### config.mk
export PLATFORM = ihp-sg13g2
export DESIGN_NAME = fixed_point_mac_pipe
export DESIGN_NICKNAME = d
export VERILOG_FILES = /design/src/rtl/fixed_point_pkg.sv /design/src/rtl/baugh_wooley_mult.sv /design/src/rtl/fixed_point_mac_pipe_round_sat.sv /design/src/rtl/fixed_point_mac_pipe.sv
export SDC_FILE = /design/constraint.sdc
export NUM_CORES = 1
export LEC_CHECK = 0
export ABC_CLOCK_PERIOD_IN_PS = 10990
export BUFFER_PORTS_ARGS = -buffer_cell sg13g2_buf_1
export CORE_MARGIN = 22
export CORE_UTILIZATION = 61
export CTS_BUF_LIST = sg13g2_buf_16
export CTS_CLUSTER_DIAMETER = 60
export DETAILED_ROUTE_END_ITERATION = 10
export HOLD_SLACK_MARGIN = 0.15
export PLACE_DENSITY_LB_ADDON = 0.1
export SKIP_LAST_GASP = 1
export SLEW_MARGIN = 20
export SYNTH_ARGS = -nofsm -noshare
export SYNTH_HDL_FRONTEND = slang
export SYNTH_SLANG_ARGS = --single-unit
### constraint.sdc
create_clock -name clk -period 10.99 [get_ports clk]
set_input_delay 2.198 -clock clk [delete_from_list [all_inputs] [get_ports clk]]
set_output_delay 2.198 -clock clk [all_outputs]
set_load 0.005 [all_outputs]
### src/rtl/fixed_point_pkg.sv
// Shared fixed-point helpers: default widths plus pure saturate and
// round-half-up shift functions that operate on a common 64-bit signed
// working width. Callers sign-extend into FN_W and slice the result back.
package fixed_point_pkg;

  localparam int FN_W                = 64;
  localparam int DEF_WORD_WIDTH_IN_1 = 16;
  localparam int DEF_WORD_WIDTH_IN_2 = 16;
  localparam int PROD_WIDTH          = DEF_WORD_WIDTH_IN_1 + DEF_WORD_WIDTH_IN_2;

  localparam logic [FN_W-1:0] ONE_W = {{(FN_W-1){1'b0}}, 1'b1};

  // Clamp a signed value into the two's complement range of 'width' bits.
  function automatic logic signed [FN_W-1:0] sat_signed(
    input logic signed [FN_W-1:0] value,
    input int                     width
  );
    logic signed [FN_W-1:0] max_v;
    logic signed [FN_W-1:0] min_v;
    logic signed [FN_W-1:0] res;
    max_v = $signed((ONE_W << (width - 1)) - ONE_W);
    min_v = ~max_v;
    res   = value;
    if (value > max_v) begin
      res = max_v;
    end else if (value < min_v) begin
      res = min_v;
    end
    return res;
  endfunction

  // Arithmetic right shift with round-half-up (add half an LSB first).
  function automatic logic signed [FN_W-1:0] round_shift(
    input logic signed [FN_W-1:0] value,
    input int                     shift
  );
    logic signed [FN_W-1:0] v;
    v = value;
    if (shift > 0) begin
      v = v + $signed(ONE_W << (shift - 1));
    end
    return v >>> shift;
  endfunction

endpackage

### src/rtl/baugh_wooley_mult.sv
// Combinational two's complement multiplier using the Baugh-Wooley scheme:
// partial products that involve exactly one sign bit are inverted and a
// fixed correction constant is added, so the whole array is unsigned adds.
module baugh_wooley_mult #(
  parameter int WIDTH_A = 16,
  parameter int WIDTH_B = 16
) (
  input  logic [WIDTH_A-1:0]         a_i,
  input  logic [WIDTH_B-1:0]         b_i,
  output logic [WIDTH_A+WIDTH_B-1:0] product_o
);

  localparam int PW = WIDTH_A + WIDTH_B;

  logic [PW-1:0] sum_v;
  logic          pp;

  // Sum all partial products, then add 2^(PW-1) + 2^(A-1) + 2^(B-1).
  always_comb begin
    sum_v = '0;
    pp    = 1'b0;
    for (int i = 0; i < WIDTH_A; i++) begin
      for (int j = 0; j < WIDTH_B; j++) begin
        pp = a_i[i] & b_i[j];
        if ((i == WIDTH_A - 1) != (j == WIDTH_B - 1)) begin
          pp = ~pp;
        end
        sum_v = sum_v + (PW'(pp) << (i + j));
      end
    end
    sum_v = sum_v + (PW'(1) << (PW - 1)) + (PW'(1) << (WIDTH_A - 1))
                  + (PW'(1) << (WIDTH_B - 1));
    product_o = sum_v;
  end

endmodule

### src/rtl/fixed_point_mac_pipe_round_sat.sv
// Output-stage arithmetic: round-half-up binary-point shift followed by a
// clamp to the output width. clamp_o flags that the value did not fit.
module fixed_point_round_sat
  import fixed_point_pkg::*;
#(
  parameter int IN_W  = 41,
  parameter int OUT_W = 16,
  parameter int SHIFT = 8
) (
  input  logic [IN_W-1:0]  value_i,
  output logic [OUT_W-1:0] result_o,
  output logic             clamp_o
);

  logic signed [FN_W-1:0] wide;
  logic signed [FN_W-1:0] shifted;
  logic signed [FN_W-1:0] sat;

  // Widen, shift with rounding, then clamp and detect clamping.
  always_comb begin
    wide     = {{(FN_W-IN_W){value_i[IN_W-1]}}, value_i};
    shifted  = round_shift(wide, SHIFT);
    sat      = sat_signed(shifted, OUT_W);
    result_o = sat[OUT_W-1:0];
    clamp_o  = (sat != shifted);
  end

endmodule

### src/rtl/fixed_point_mac_pipe.sv
// Three-stage signed fixed-point multiply/accumulate with valid/ready flow
// control. S1 holds operands, S2 the full product, S3 the rounded and
// saturated result. Non-last accumulate beats fold into the accumulator
// straight out of S2 and never occupy S3. ACC_WIDTH+1 must stay below the
// 64-bit working width of the package helpers.
module fixed_point_mac_pipe
  import fixed_point_pkg::*;
#(
  parameter int WORD_WIDTH_IN_1 = DEF_WORD_WIDTH_IN_1,
  parameter int WORD_WIDTH_IN_2 = DEF_WORD_WIDTH_IN_2,
  parameter int WORD_WIDTH_OUT  = 16,
  parameter int FRAC_SHIFT      = 8,
  parameter int ACC_WIDTH       = PROD_WIDTH + 8
) (
  input  logic                       clk,
  input  logic                       rst_n,
  input  logic                       in_valid,
  output logic                       in_ready,
  input  logic [WORD_WIDTH_IN_1-1:0] multiplier,
  input  logic [WORD_WIDTH_IN_2-1:0] multiplicand,
  input  logic                       in_acc_mode,
  input  logic                       in_last,
  output logic                       out_valid,
  input  logic                       out_ready,
  output logic [WORD_WIDTH_OUT-1:0]  result,
  output logic                       out_overflow
);

  localparam int PROD_W = WORD_WIDTH_IN_1 + WORD_WIDTH_IN_2;
  localparam int EXT_W  = ACC_WIDTH + 1;

  logic                       s1_valid_q, s1_valid_d;
  logic [WORD_WIDTH_IN_1-1:0] s1_a_q, s1_a_d;
  logic [WORD_WIDTH_IN_2-1:0] s1_b_q, s1_b_d;
  logic                       s1_acc_q, s1_acc_d;
  logic                       s1_last_q, s1_last_d;

  logic                       s2_valid_q, s2_valid_d;
  logic [PROD_W-1:0]          s2_prod_q, s2_prod_d;
  logic                       s2_acc_q, s2_acc_d;
  logic                       s2_last_q, s2_last_d;

  logic                       out_valid_q, out_valid_d;
  logic [WORD_WIDTH_OUT-1:0]  result_q, result_d;
  logic                       ovf_q, ovf_d;
  logic [ACC_WIDTH-1:0]       acc_q, acc_d;
  logic                       sticky_q, sticky_d;

  logic                       s3_free, s2_nl_acc, s2_adv, s2_load, s1_adv, s1_load;
  logic [PROD_W-1:0]          prod_w;
  logic [EXT_W-1:0]           acc_ext, prod_ext, sum_ext, rs_in;
  logic signed [FN_W-1:0]     sum_wide, sat_wide;
  logic                       acc_clamp;
  logic [WORD_WIDTH_OUT-1:0]  rs_result;
  logic                       rs_clamp;

  baugh_wooley_mult #(
    .WIDTH_A (WORD_WIDTH_IN_1),
    .WIDTH_B (WORD_WIDTH_IN_2)
  ) u_mult (
    .a_i       (s1_a_q),
    .b_i       (s1_b_q),
    .product_o (prod_w)
  );

  fixed_point_round_sat #(
    .IN_W  (EXT_W),
    .OUT_W (WORD_WIDTH_OUT),
    .SHIFT (FRAC_SHIFT)
  ) u_round_sat (
    .value_i  (rs_in),
    .result_o (rs_result),
    .clamp_o  (rs_clamp)
  );

  // Stage advance chain, back to front; in_ready never looks at in_valid.
  always_comb begin
    s3_free   = !out_valid_q | out_ready;
    s2_nl_acc = s2_acc_q & !s2_last_q;
    s2_adv    = s2_valid_q & (s2_nl_acc | s3_free);
    s2_load   = !s2_valid_q | s2_adv;
    s1_adv    = s1_valid_q & s2_load;
    s1_load   = !s1_valid_q | s1_adv;
  end

  // Accumulator add at ACC_WIDTH+1 bits, saturated back to ACC_WIDTH.
  always_comb begin
    acc_ext   = {acc_q[ACC_WIDTH-1], acc_q};
    prod_ext  = {{(EXT_W-PROD_W){s2_prod_q[PROD_W-1]}}, s2_prod_q};
    sum_ext   = acc_ext + prod_ext;
    sum_wide  = {{(FN_W-EXT_W){sum_ext[EXT_W-1]}}, sum_ext};
    sat_wide  = sat_signed(sum_wide, ACC_WIDTH);
    acc_clamp = (sat_wide != sum_wide);
    rs_in     = s2_acc_q ? sat_wide[EXT_W-1:0] : prod_ext;
  end

  // Next-state for all three stages and the group accumulator.
  always_comb begin
    s1_valid_d  = s1_load ? in_valid : s1_valid_q;
    s1_a_d      = s1_a_q;
    s1_b_d      = s1_b_q;
    s1_acc_d    = s1_acc_q;
    s1_last_d   = s1_last_q;
    if (s1_load && in_valid) begin
      s1_a_d    = multiplier;
      s1_b_d    = multiplicand;
      s1_acc_d  = in_acc_mode;
      s1_last_d = in_last & in_acc_mode;
    end

    s2_valid_d  = s2_load ? s1_valid_q : s2_valid_q;
    s2_prod_d   = s2_prod_q;
    s2_acc_d    = s2_acc_q;
    s2_last_d   = s2_last_q;
    if (s2_load && s1_valid_q) begin
      s2_prod_d = prod_w;
      s2_acc_d  = s1_acc_q;
      s2_last_d = s1_last_q;
    end

    out_valid_d = out_valid_q & !out_ready;
    result_d    = result_q;
    ovf_d       = ovf_q;
    acc_d       = acc_q;
    sticky_d    = sticky_q;
    if (s2_adv) begin
      if (s2_nl_acc) begin
        acc_d    = sat_wide[ACC_WIDTH-1:0];
        sticky_d = sticky_q | acc_clamp;
      end else begin
        out_valid_d = 1'b1;
        result_d    = rs_result;
        if (s2_acc_q) begin
          ovf_d    = rs_clamp | sticky_q | acc_clamp;
          acc_d    = '0;
          sticky_d = 1'b0;
        end else begin
          ovf_d    = rs_clamp;
        end
      end
    end
  end

  // Pipeline and accumulator registers; reset discards everything in flight.
  always_ff @(posedge clk or negedge rst_n) begin
    if (!rst_n) begin
      s1_valid_q  <= 1'b0;
      s1_a_q      <= '0;
      s1_b_q      <= '0;
      s1_acc_q    <= 1'b0;
      s1_last_q   <= 1'b0;
      s2_valid_q  <= 1'b0;
      s2_prod_q   <= '0;
      s2_acc_q    <= 1'b0;
      s2_last_q   <= 1'b0;
      out_valid_q <= 1'b0;
      result_q    <= '0;
      ovf_q       <= 1'b0;
      acc_q       <= '0;
      sticky_q    <= 1'b0;
    end else begin
      s1_valid_q  <= s1_valid_d;
      s1_a_q      <= s1_a_d;
      s1_b_q      <= s1_b_d;
      s1_acc_q    <= s1_acc_d;
      s1_last_q   <= s1_last_d;
      s2_valid_q  <= s2_valid_d;
      s2_prod_q   <= s2_prod_d;
      s2_acc_q    <= s2_acc_d;
      s2_last_q   <= s2_last_d;
      out_valid_q <= out_valid_d;
      result_q    <= result_d;
      ovf_q       <= ovf_d;
      acc_q       <= acc_d;
      sticky_q    <= sticky_d;
    end
  end

  assign in_ready     = s1_load;
  assign out_valid    = out_valid_q;
  assign result       = result_q;
  assign out_overflow = ovf_q;

endmodule
==> out/summary.log, run 1 <==
INFO  outcome        result_of_the_run=complete, but fails checks
INFO  outcome        violated_checks=max-fanout violations
INFO  place          dpl.hpwl=60500microns
INFO  finish         diodes=0
INFO  clock_network  cts_num_sinks=129
INFO  clock_network  cts-resized-gates=0
INFO  timing         transition_at_the_pin_with_the_smallest_max_transition_slack=0.5057ns
INFO  timing         fmaxAchievable=196.1MHz
INFO  worst_setup_path reg2reg_from=s1_a_q[2]
INFO  routing        vias=20410
INFO  yosys          post_synth_instance_area=37220squm
INFO  clock_network  postCtsSetupBuffers=0
INFO  clock_network  cts_made_buffers=49
INFO  clock_network  cts.path.max_buffers=3
INFO  timing         setup_tns=0ns
INFO  min_path       timing.hold.worst.start=acc_q[17]
INFO  die            die_area=84700squm
INFO  yosys          synthSimpleGateAreaFrac=27.72%
INFO  die            chipHeight=291.0microns
INFO  worst_setup_path capturing_point_of_the_worst_reg2reg_path=s2_prod_q[29]
INFO  worst_setup_path crit_fanout=8
INFO  grt            grt_start_max_net_pins=17
INFO  die            floorplan.core_area=60620squm
INFO  grt            globalRouteTotalUtil=11.32%
INFO  clock_network  clk_pin_slew=0.02ns
INFO  timing         finalSetupViolations=0
INFO  grt            grt_first_pass_wirelength=118600microns
INFO  worst_setup_path worst_setup_path_start_kind=flip-flop
INFO  min_path       timing.hold.worst.class=flip-flop to flip-flop
INFO  min_path       hold_path_end=acc_q[17]
INFO  routing        detail-route-antenna-nets=0
INFO  finish         design_area=37510squm
INFO  yosys          post_synth_xor_area_fraction=20.98%
INFO  yosys          synth-compound-area-share=20.00%
INFO  die            i_o_pin_total=57
INFO  routing        wl_per_cell=24.03microns
INFO  timing         timing.final.hold_violations=0
INFO  routing        drt_first_pass_iters=5
INFO  clock_network  tritoncts=built
INFO  grt            grt_pass1_vias=19350
INFO  grt            grt.overflow.total=0
INFO  worst_setup_path reg2reg_setup_slack=5.89ns
INFO  yosys          synth_seq_area_share=16.98%
INFO  yosys          syn_nets=3168
INFO  timing         finalMaxSlewViolations=0
INFO  worst_setup_path crit_family=compound AO/OA/AOI/OAI gates
INFO  worst_setup_path worst-endpoint-arrival=5.27ns
INFO  clock_network  cts-root-buf=sg13g2_buf_16
INFO  timing         worst_slew_margin_rel=79.83%
INFO  finish         nNetsFinal=3136
INFO  timing         pins_over_their_fanout_limit=1
INFO  clock_network  htree_num_levels=5
INFO  min_path       whs_path_depth=2
INFO  die            floorplan.die.width=291.0microns
INFO  place          place.gp.congestion=0.5313
INFO  worst_setup_path max_stage_delay=0.25ns
INFO  clock_network  count_of_hold_buffers_inserted_by_post_cts_repair=0
INFO  worst_setup_path worst_reg_to_reg_path_cell_count=30
INFO  yosys          ys_ff_latch=129
INFO  yosys          synth_cell_type_count=38
INFO  yosys          synth_area_per_cell=11.89squm
INFO  finish         area.growth.synth_to_final=0.7798%
INFO  worst_setup_path worst-endpoint-required=11.16ns
INFO  yosys          ys_warn_count=1
INFO  timing         fin_crit_sh=46.39%
INFO  die            taps_inserted=0
INFO  routing        routed_wirelength=74420microns
INFO  worst_setup_path setup.worst_path.end_class=flip-flop
INFO  timing         final.hold.worst_slack=0.2807ns
INFO  worst_setup_path path_class=flip-flop to flip-flop
INFO  worst_setup_path critical-path-slowest-cell=sg13g2_a221oi_1
INFO  timing         timing.clock.skew=0.01050ns
INFO  yosys          ys_dominant_reg_cell=sg13g2_dfrbpq_1
INFO  die            start_util=61.41%
INFO  routing        detail_route.iter0.violations=1235
INFO  die            placement_rows=65
INFO  finish         drive_gt1_share=2.486%
INFO  grt            antenna_violations_before_repair=0
INFO  routing        vias_per_cell=6.589
INFO  run            drv_cap=0
INFO  yosys          synth_cells=3130
INFO  yosys          synth.area.mux_share=2.491%
INFO  timing         post-route-min-period=5.099ns
INFO  timing         rsz_0062_raised_after_global_routing=no
INFO  worst_setup_path worst-path-buf-inv=4
INFO  routing        detail_route.drc_violations=0
INFO  yosys          main_combinational_cell_family_by_area_after_synthesis=simple AND/OR/NAND/NOR gates
INFO  clock_network  insertion_delay=0.30ns
INFO  place          portBuffers=56
INFO  place          detailed_place.area=35290squm
==> through the flow <==
stage / utilization, % / worst slack [ns] / cells
after floorplan: - / 6.210 / 3130
after global placement: 58.21 / 6.048 / 3047
after detailed placement: 58.21 / 5.922 / 3047
after CTS: 61.89 / 5.879 / 3097
after global routing: 61.89 / 5.415 / 3097
final: 61.89 / 5.891 / 3097
==> cells by family (layout without fill, tap and decap cells) <==
kind of cell	after synthesis	in the layout
AOI/OAI and AO/OA	743	743
xor gates and xnor gates	538	538
buffers and inverters	449	416
DFF	129	129
muxes	50	50
and+or+nand+nor	1221	1221
==> synthesized netlist by cell type (62+ instances only) <==
library cell,n,area (sq um)
sg13g2_nand2_1,516,3745
sg13g2_xnor2_1,389,5646
sg13g2_o21ai_1,333,3021
sg13g2_buf_1,213,1546
sg13g2_a21oi_1,191,1733
sg13g2_nor2_1,169,1227
sg13g2_xor2_1,149,2163
sg13g2_dfrbpq_1,129,6320
sg13g2_inv_1,106,577.0
sg13g2_a22oi_1,95,1031
sg13g2_a21o_1,77,978.0
sg13g2_and2_1,76,689.5
sg13g2_or2_1,74,671.3
sg13g2_nand3_1,70,635.0
sg13g2_nand4_1,65,707.6
sg13g2_nand2b_1,62,562.5
==> cell usage in the layout, fill, tap and decap left out, types with 41 or more instances in the layout <==
master,n
sg13g2_xnor2_1,389
sg13g2_a22oi_1,95
sg13g2_nand2_1,516
sg13g2_buf_16,49
sg13g2_nand3_1,70
sg13g2_nor2b_1,41
sg13g2_and2_1,76
sg13g2_nand4_1,65
sg13g2_a21oi_1,191
sg13g2_mux2_1,49
sg13g2_a21o_1,77
sg13g2_inv_1,107
sg13g2_or2_1,74
sg13g2_nand2b_1,62
sg13g2_a221oi_1,42
sg13g2_nor3_1,46
sg13g2_dfrbpq_1,129
sg13g2_o21ai_1,333
sg13g2_nor2_1,169
sg13g2_xor2_1,149
sg13g2_buf_1,259
==> worst min-delay path: cells and delay by family, from the launching register on <==
kind	cells	cell delay [ns]
DFF	1	0.17
and+or+nand+nor	1	0.04
AOI/OAI and AO/OA	1	0.04
==> flip-flops by register name, indices dropped and copies added (netlist names) <==
register / count
out_valid: 1
s1_b_q: 16
s2_last_q: 1
sticky_q: 1
s1_acc_q: 1
s2_acc_q: 1
out_overflow: 1
s2_prod_q: 32
s1_valid_q: 1
s2_valid_q: 1
s1_last_q: 1
acc_q: 40
result: 16
s1_a_q: 16
==> final cells by class <==
type	instances	area (sq um)
inverter	107	584.2
multi-input combinational	2552	26500
sequential	129	6320
clock buffer	49	2223
clock inverter	1	5.443
timing repair buffer	259	1880
fill	3363	23100
==> worst max path at each step <==
stage | start | end | slack [ns] | depth (start not counted)
finish | s1_a_q[2] | s2_prod_q[29] | 5.89 | 30
global route | s1_a_q[2] | s2_prod_q[29] | 5.42 | 30
CTS | s1_a_q[2] | s2_prod_q[29] | 5.88 | 30
detailed placement | s1_b_q[3] | s2_prod_q[29] | 5.92 | 29
global placement | out_ready | in_ready | 6.05 | 6
floorplan | out_ready | in_ready | 6.21 | 5
==> metal layers <==
metal	track usage, %	wire, microns
Metal2	28.26	38270
Metal3	17.79	32110
Metal4	0.3108	3934
Metal5	0	107
Power of run 1 is left out: the tool's default activity adds up to more than one toggle a clock period on the data nets, which glitch-free logic cannot reach.
==> inputs of run 2 (changes only) <==
--- a/config.mk
+++ b/config.mk
@@ -5,7 +5,8 @@
 export SDC_FILE = /design/constraint.sdc
 export NUM_CORES = 1
 export LEC_CHECK = 0
-export ABC_CLOCK_PERIOD_IN_PS = 10990
+export ABC_AREA = 1
+export ABC_CLOCK_PERIOD_IN_PS = 5100
 export BUFFER_PORTS_ARGS = -buffer_cell sg13g2_buf_1
 export CORE_MARGIN = 22
 export CORE_UTILIZATION = 61
==> constraint.sdc (replaced) <==
create_clock -name clk -period 5.1 [get_ports clk]
set_input_delay 1.02 -clock clk [delete_from_list [all_inputs] [get_ports clk]]
set_output_delay 1.02 -clock clk [all_outputs]
set_load 0.005 [all_outputs]
==> run 2 against run 1 <==
  * The flow still finishes with violations (max-fanout violations)
  * Critical endpoint is now result[5]
  * Clock skew is 0.0018 ns lower
  * First-iteration DRC count is 13% lower
  * Cell count is 5.8% lower
  * Non-clock buffer count is 52 lower
  * Worst setup slack worse by 5.6 ns
  * Global-route usage is 0.17 points higher
  * Synthesized cell count is 11% lower
  * Utilization is 5.3 points higher
  * Critical path depth is 18 higher
  * Clock-buffer cell count stayed put
==> out/summary.log, run 2 <==
INFO  timing         fmaxAchievable=207.1MHz
INFO  routing        routed_wirelength=63660microns
INFO  die            i_o_pin_total=57
INFO  yosys          yosysTopAreaCell=sg13g2_dfrbpq_1
INFO  outcome        violated_checks=max-fanout violations
INFO  yosys          post_synth_instance_area=31040squm
INFO  timing         finalMaxSlewViolations=0
INFO  finish         largest_register_ffs=40
INFO  clock_network  clk_pin_slew=0.02ns
INFO  finish         nNetsFinal=2955
INFO  yosys          synth_cell_type_count=32
INFO  finish         layout.cells.most_common_list=611 x sg13g2_nand2_1, 325 x sg13g2_inv_1, 251 x sg13g2_xor2_1, 238 x sg13g2_nor2_1, 238 x sg13g2_xnor2_1
INFO  grt            grt_start_max_net_pins=17
INFO  finish         drive_gt1_share=4.355%
INFO  finish         registers_with_the_most_flip_flops=acc_q: 40 flops, s2_prod_q: 32 flops
INFO  finish         diodes=0
INFO  clock_network  tritoncts=built
INFO  yosys          synth_cells=2784
INFO  yosys          synth_area_per_cell=11.15squm
INFO  yosys          ys_ff_latch=129
INFO  timing         fin_crit_sh=94.69%
INFO  die            floorplan.core_area=50210squm
INFO  worst_setup_path crit_top_cell=sg13g2_nand2_2
INFO  timing         post-route-min-period=4.829ns
INFO  finish         filler_cells=2722
INFO  finish         register_with_the_most_flip_flops=acc_q
INFO  finish         area.growth.synth_to_final=8.610%
INFO  die            start_util=61.83%
INFO  yosys          ys_dominant_reg_cell=sg13g2_dfrbpq_1
INFO  yosys          ys_warn_count=1
INFO  routing        detail_route.drc_violations=0
INFO  grt            grt_pass1_vias=16630
INFO  place          portBuffers=56
INFO  worst_setup_path max_stage_delay=0.32ns
INFO  yosys          syn_nets=2822
INFO  finish         utilization=67.15%
INFO  timing         timing.clock.skew=0.008725ns
INFO  timing         finalSetupViolations=0
INFO  routing        metal4_layer_wire_length_in_the_routed_design=4406microns
INFO  clock_network  htree_num_levels=5
INFO  worst_setup_path crit_fanout=8
INFO  yosys          synth_commonest_cells=612 x sg13g2_nand2_1, 324 x sg13g2_inv_1, 251 x sg13g2_xor2_1, 239 x sg13g2_nor2_1, 238 x sg13g2_xnor2_1
INFO  routing        detail_route.iter0.violations=1077
INFO  worst_setup_path worst-path-buf-inv=3
INFO  yosys          post_synth_xor_area_fraction=22.87%
INFO  timing         pins_over_their_fanout_limit=1
INFO  place          place.gp.congestion=0.5115
INFO  worst_setup_path worst_setup_path_start_kind=flip-flop
INFO  timing         worst_slew_margin_rel=81.05%
INFO  die            taps_inserted=0
INFO  routing        vias=17370
INFO  worst_setup_path setup.worst_path.end_class=flip-flop
INFO  yosys          synth.area.mux_share=1.344%
INFO  routing        wl_per_cell=21.83microns
INFO  worst_setup_path worst-endpoint-required=5.27ns
INFO  min_path       timing.hold.worst.class=flip-flop to flip-flop
INFO  timing         final.hold.worst_slack=0.2873ns
INFO  finish         seq_area=6320squm
INFO  yosys          synth-compound-area-share=14.75%
INFO  clock_network  cts-root-buf=sg13g2_buf_16
INFO  place          dpl.hpwl=51540microns
INFO  clock_network  count_of_hold_buffers_inserted_by_post_cts_repair=0
INFO  worst_setup_path worst-endpoint-arrival=5.00ns
INFO  yosys          yosysTopAreaCellShare=20.36%
INFO  yosys          main_combinational_cell_family_by_area_after_synthesis=simple AND/OR/NAND/NOR gates
INFO  routing        detail-route-antenna-nets=0
INFO  routing        length_of_routed_wiring_on_metal2=32350microns
INFO  grt            grt.overflow.total=0
INFO  die            floorplan.die.width=269.6microns
INFO  clock_network  cts_made_buffers=49
INFO  grt            grt_first_pass_wirelength=101600microns
INFO  grt            antenna_violations_before_repair=0
INFO  yosys          synthSimpleGateAreaFrac=31.44%
INFO  die            chipHeight=269.6microns
INFO  routing        vias_per_cell=5.958
INFO  clock_network  cts.path.max_buffers=3
INFO  yosys          synthMostInstantiatedCell=sg13g2_nand2_1
INFO  worst_setup_path crit_family=simple AND/OR/NAND/NOR gates
INFO  outcome        result_of_the_run=complete, but fails checks
INFO  clock_network  cts_num_sinks=129
INFO  clock_network  insertion_delay=0.29ns
INFO  finish         multi_input_area=21860squm
INFO  timing         transition_at_the_pin_with_the_smallest_max_transition_slack=0.4750ns
INFO  run            drv_cap=0
INFO  grt            globalRouteTotalUtil=11.49%
INFO  die            die_area=72670squm
INFO  worst_setup_path path_class=flip-flop to flip-flop
INFO  die            placement_rows=59
INFO  worst_setup_path critical-path-slowest-cell=sg13g2_nand4_1
INFO  timing         timing.final.hold_violations=0
INFO  finish         final_common_cell=sg13g2_nand2_1
INFO  yosys          synth_seq_area_share=20.36%
INFO  yosys          biggest_area_contributors_in_the_synthesized_netlist=sg13g2_dfrbpq_1 20%, sg13g2_nand2_1 14%, sg13g2_xor2_1 12%
INFO  routing        drt_first_pass_iters=5
INFO  routing        metal3_wirelength=26890microns
-- run 2: cell count changes after synthesis, sizes merged, moves of 71 or more --
| cell | before | now |
|---|---|---|
| xnor2 | 389 | 238 |
| buf | 342 | 125 |
| nand2 | 530 | 672 |
| nor2 | 172 | 243 |
| o21ai | 333 | 145 |
| inv | 107 | 325 |
| xor2 | 149 | 251 |
-- run 2: cells by family after synthesis --
group	count (synthesis)
XOR/XNOR	489
AND/OR/NAND/NOR	1223
AO/OA/AOI/OAI	470
multiplexers	23
buffers and inverters	450
flip-flops	129
-- run 2: what timing repair did --
item | in CTS | in global routing
hold endpoints to repair | 0 | 0
gates resized for setup | 0 | 8
setup endpoints to repair | 0 | 19
setup buffers | 0 | 16
-- run 2: cell type report --
type	count	share of cell area (%)
multi-input combinational	2205	64.84
sequential	129	18.74
clock buffer	49	6.593
inverter	325	5.253
timing repair buffer	207	4.553
clock inverter	1	0.01615
-- run 2: per-layer routing --
metal,vias up,GRT usage (%),share of wire (%)
Metal1,9033,-,-
Metal2,7702,28.73,51
Metal3,635,17.71,42
Metal4,4,0.7399,6.9
Metal5,-,0,0.0094
-- run 2: final timing paths --
| check | start | end | slack [ns] | cells after the start |
|---|---|---|---|---|
| worst max-delay path | s2_prod_q[1] | result[5] | 0.27 | 48 |
| worst min-delay path | result[3] | result[3] | 0.29 | 2 |
| worst max register to register | s2_prod_q[1] | result[5] | 0.27 | 48 |
| worst min register to register | result[3] | result[3] | 0.29 | 2 |
| max in group asynchronous | rst_n | s2_prod_q[9] | 2.82 | 6 |
| min in group asynchronous | rst_n | acc_q[28] | 1.13 | 1 |
-- run 2: tightest hold or removal path, delay by kind of cell, from the launching register on --
kind / cells / cell delay [ns]
DFF: 1 / 0.17
and+or+nand+nor: 2 / 0.08
-- run 2: stage by stage --
step | setup WS (ns) | area (sq um) | TNS [ns] | instances
2_1_floorplan | 1.020 | 31040 | 0 | 2784
3_3_place_gp | 0.4043 | 31330 | 0 | 2850
3_5_place_dp | 0.1248 | 31330 | 0 | 2850
4_1_cts | 0.06372 | 33560 | 0 | 2900
5_1_grt | -0.05267 | 33710 | -0.3911 | 2916
6_report | 0.2706 | 33710 | 0 | 2916
Power of run 2 is left out for the same reason.
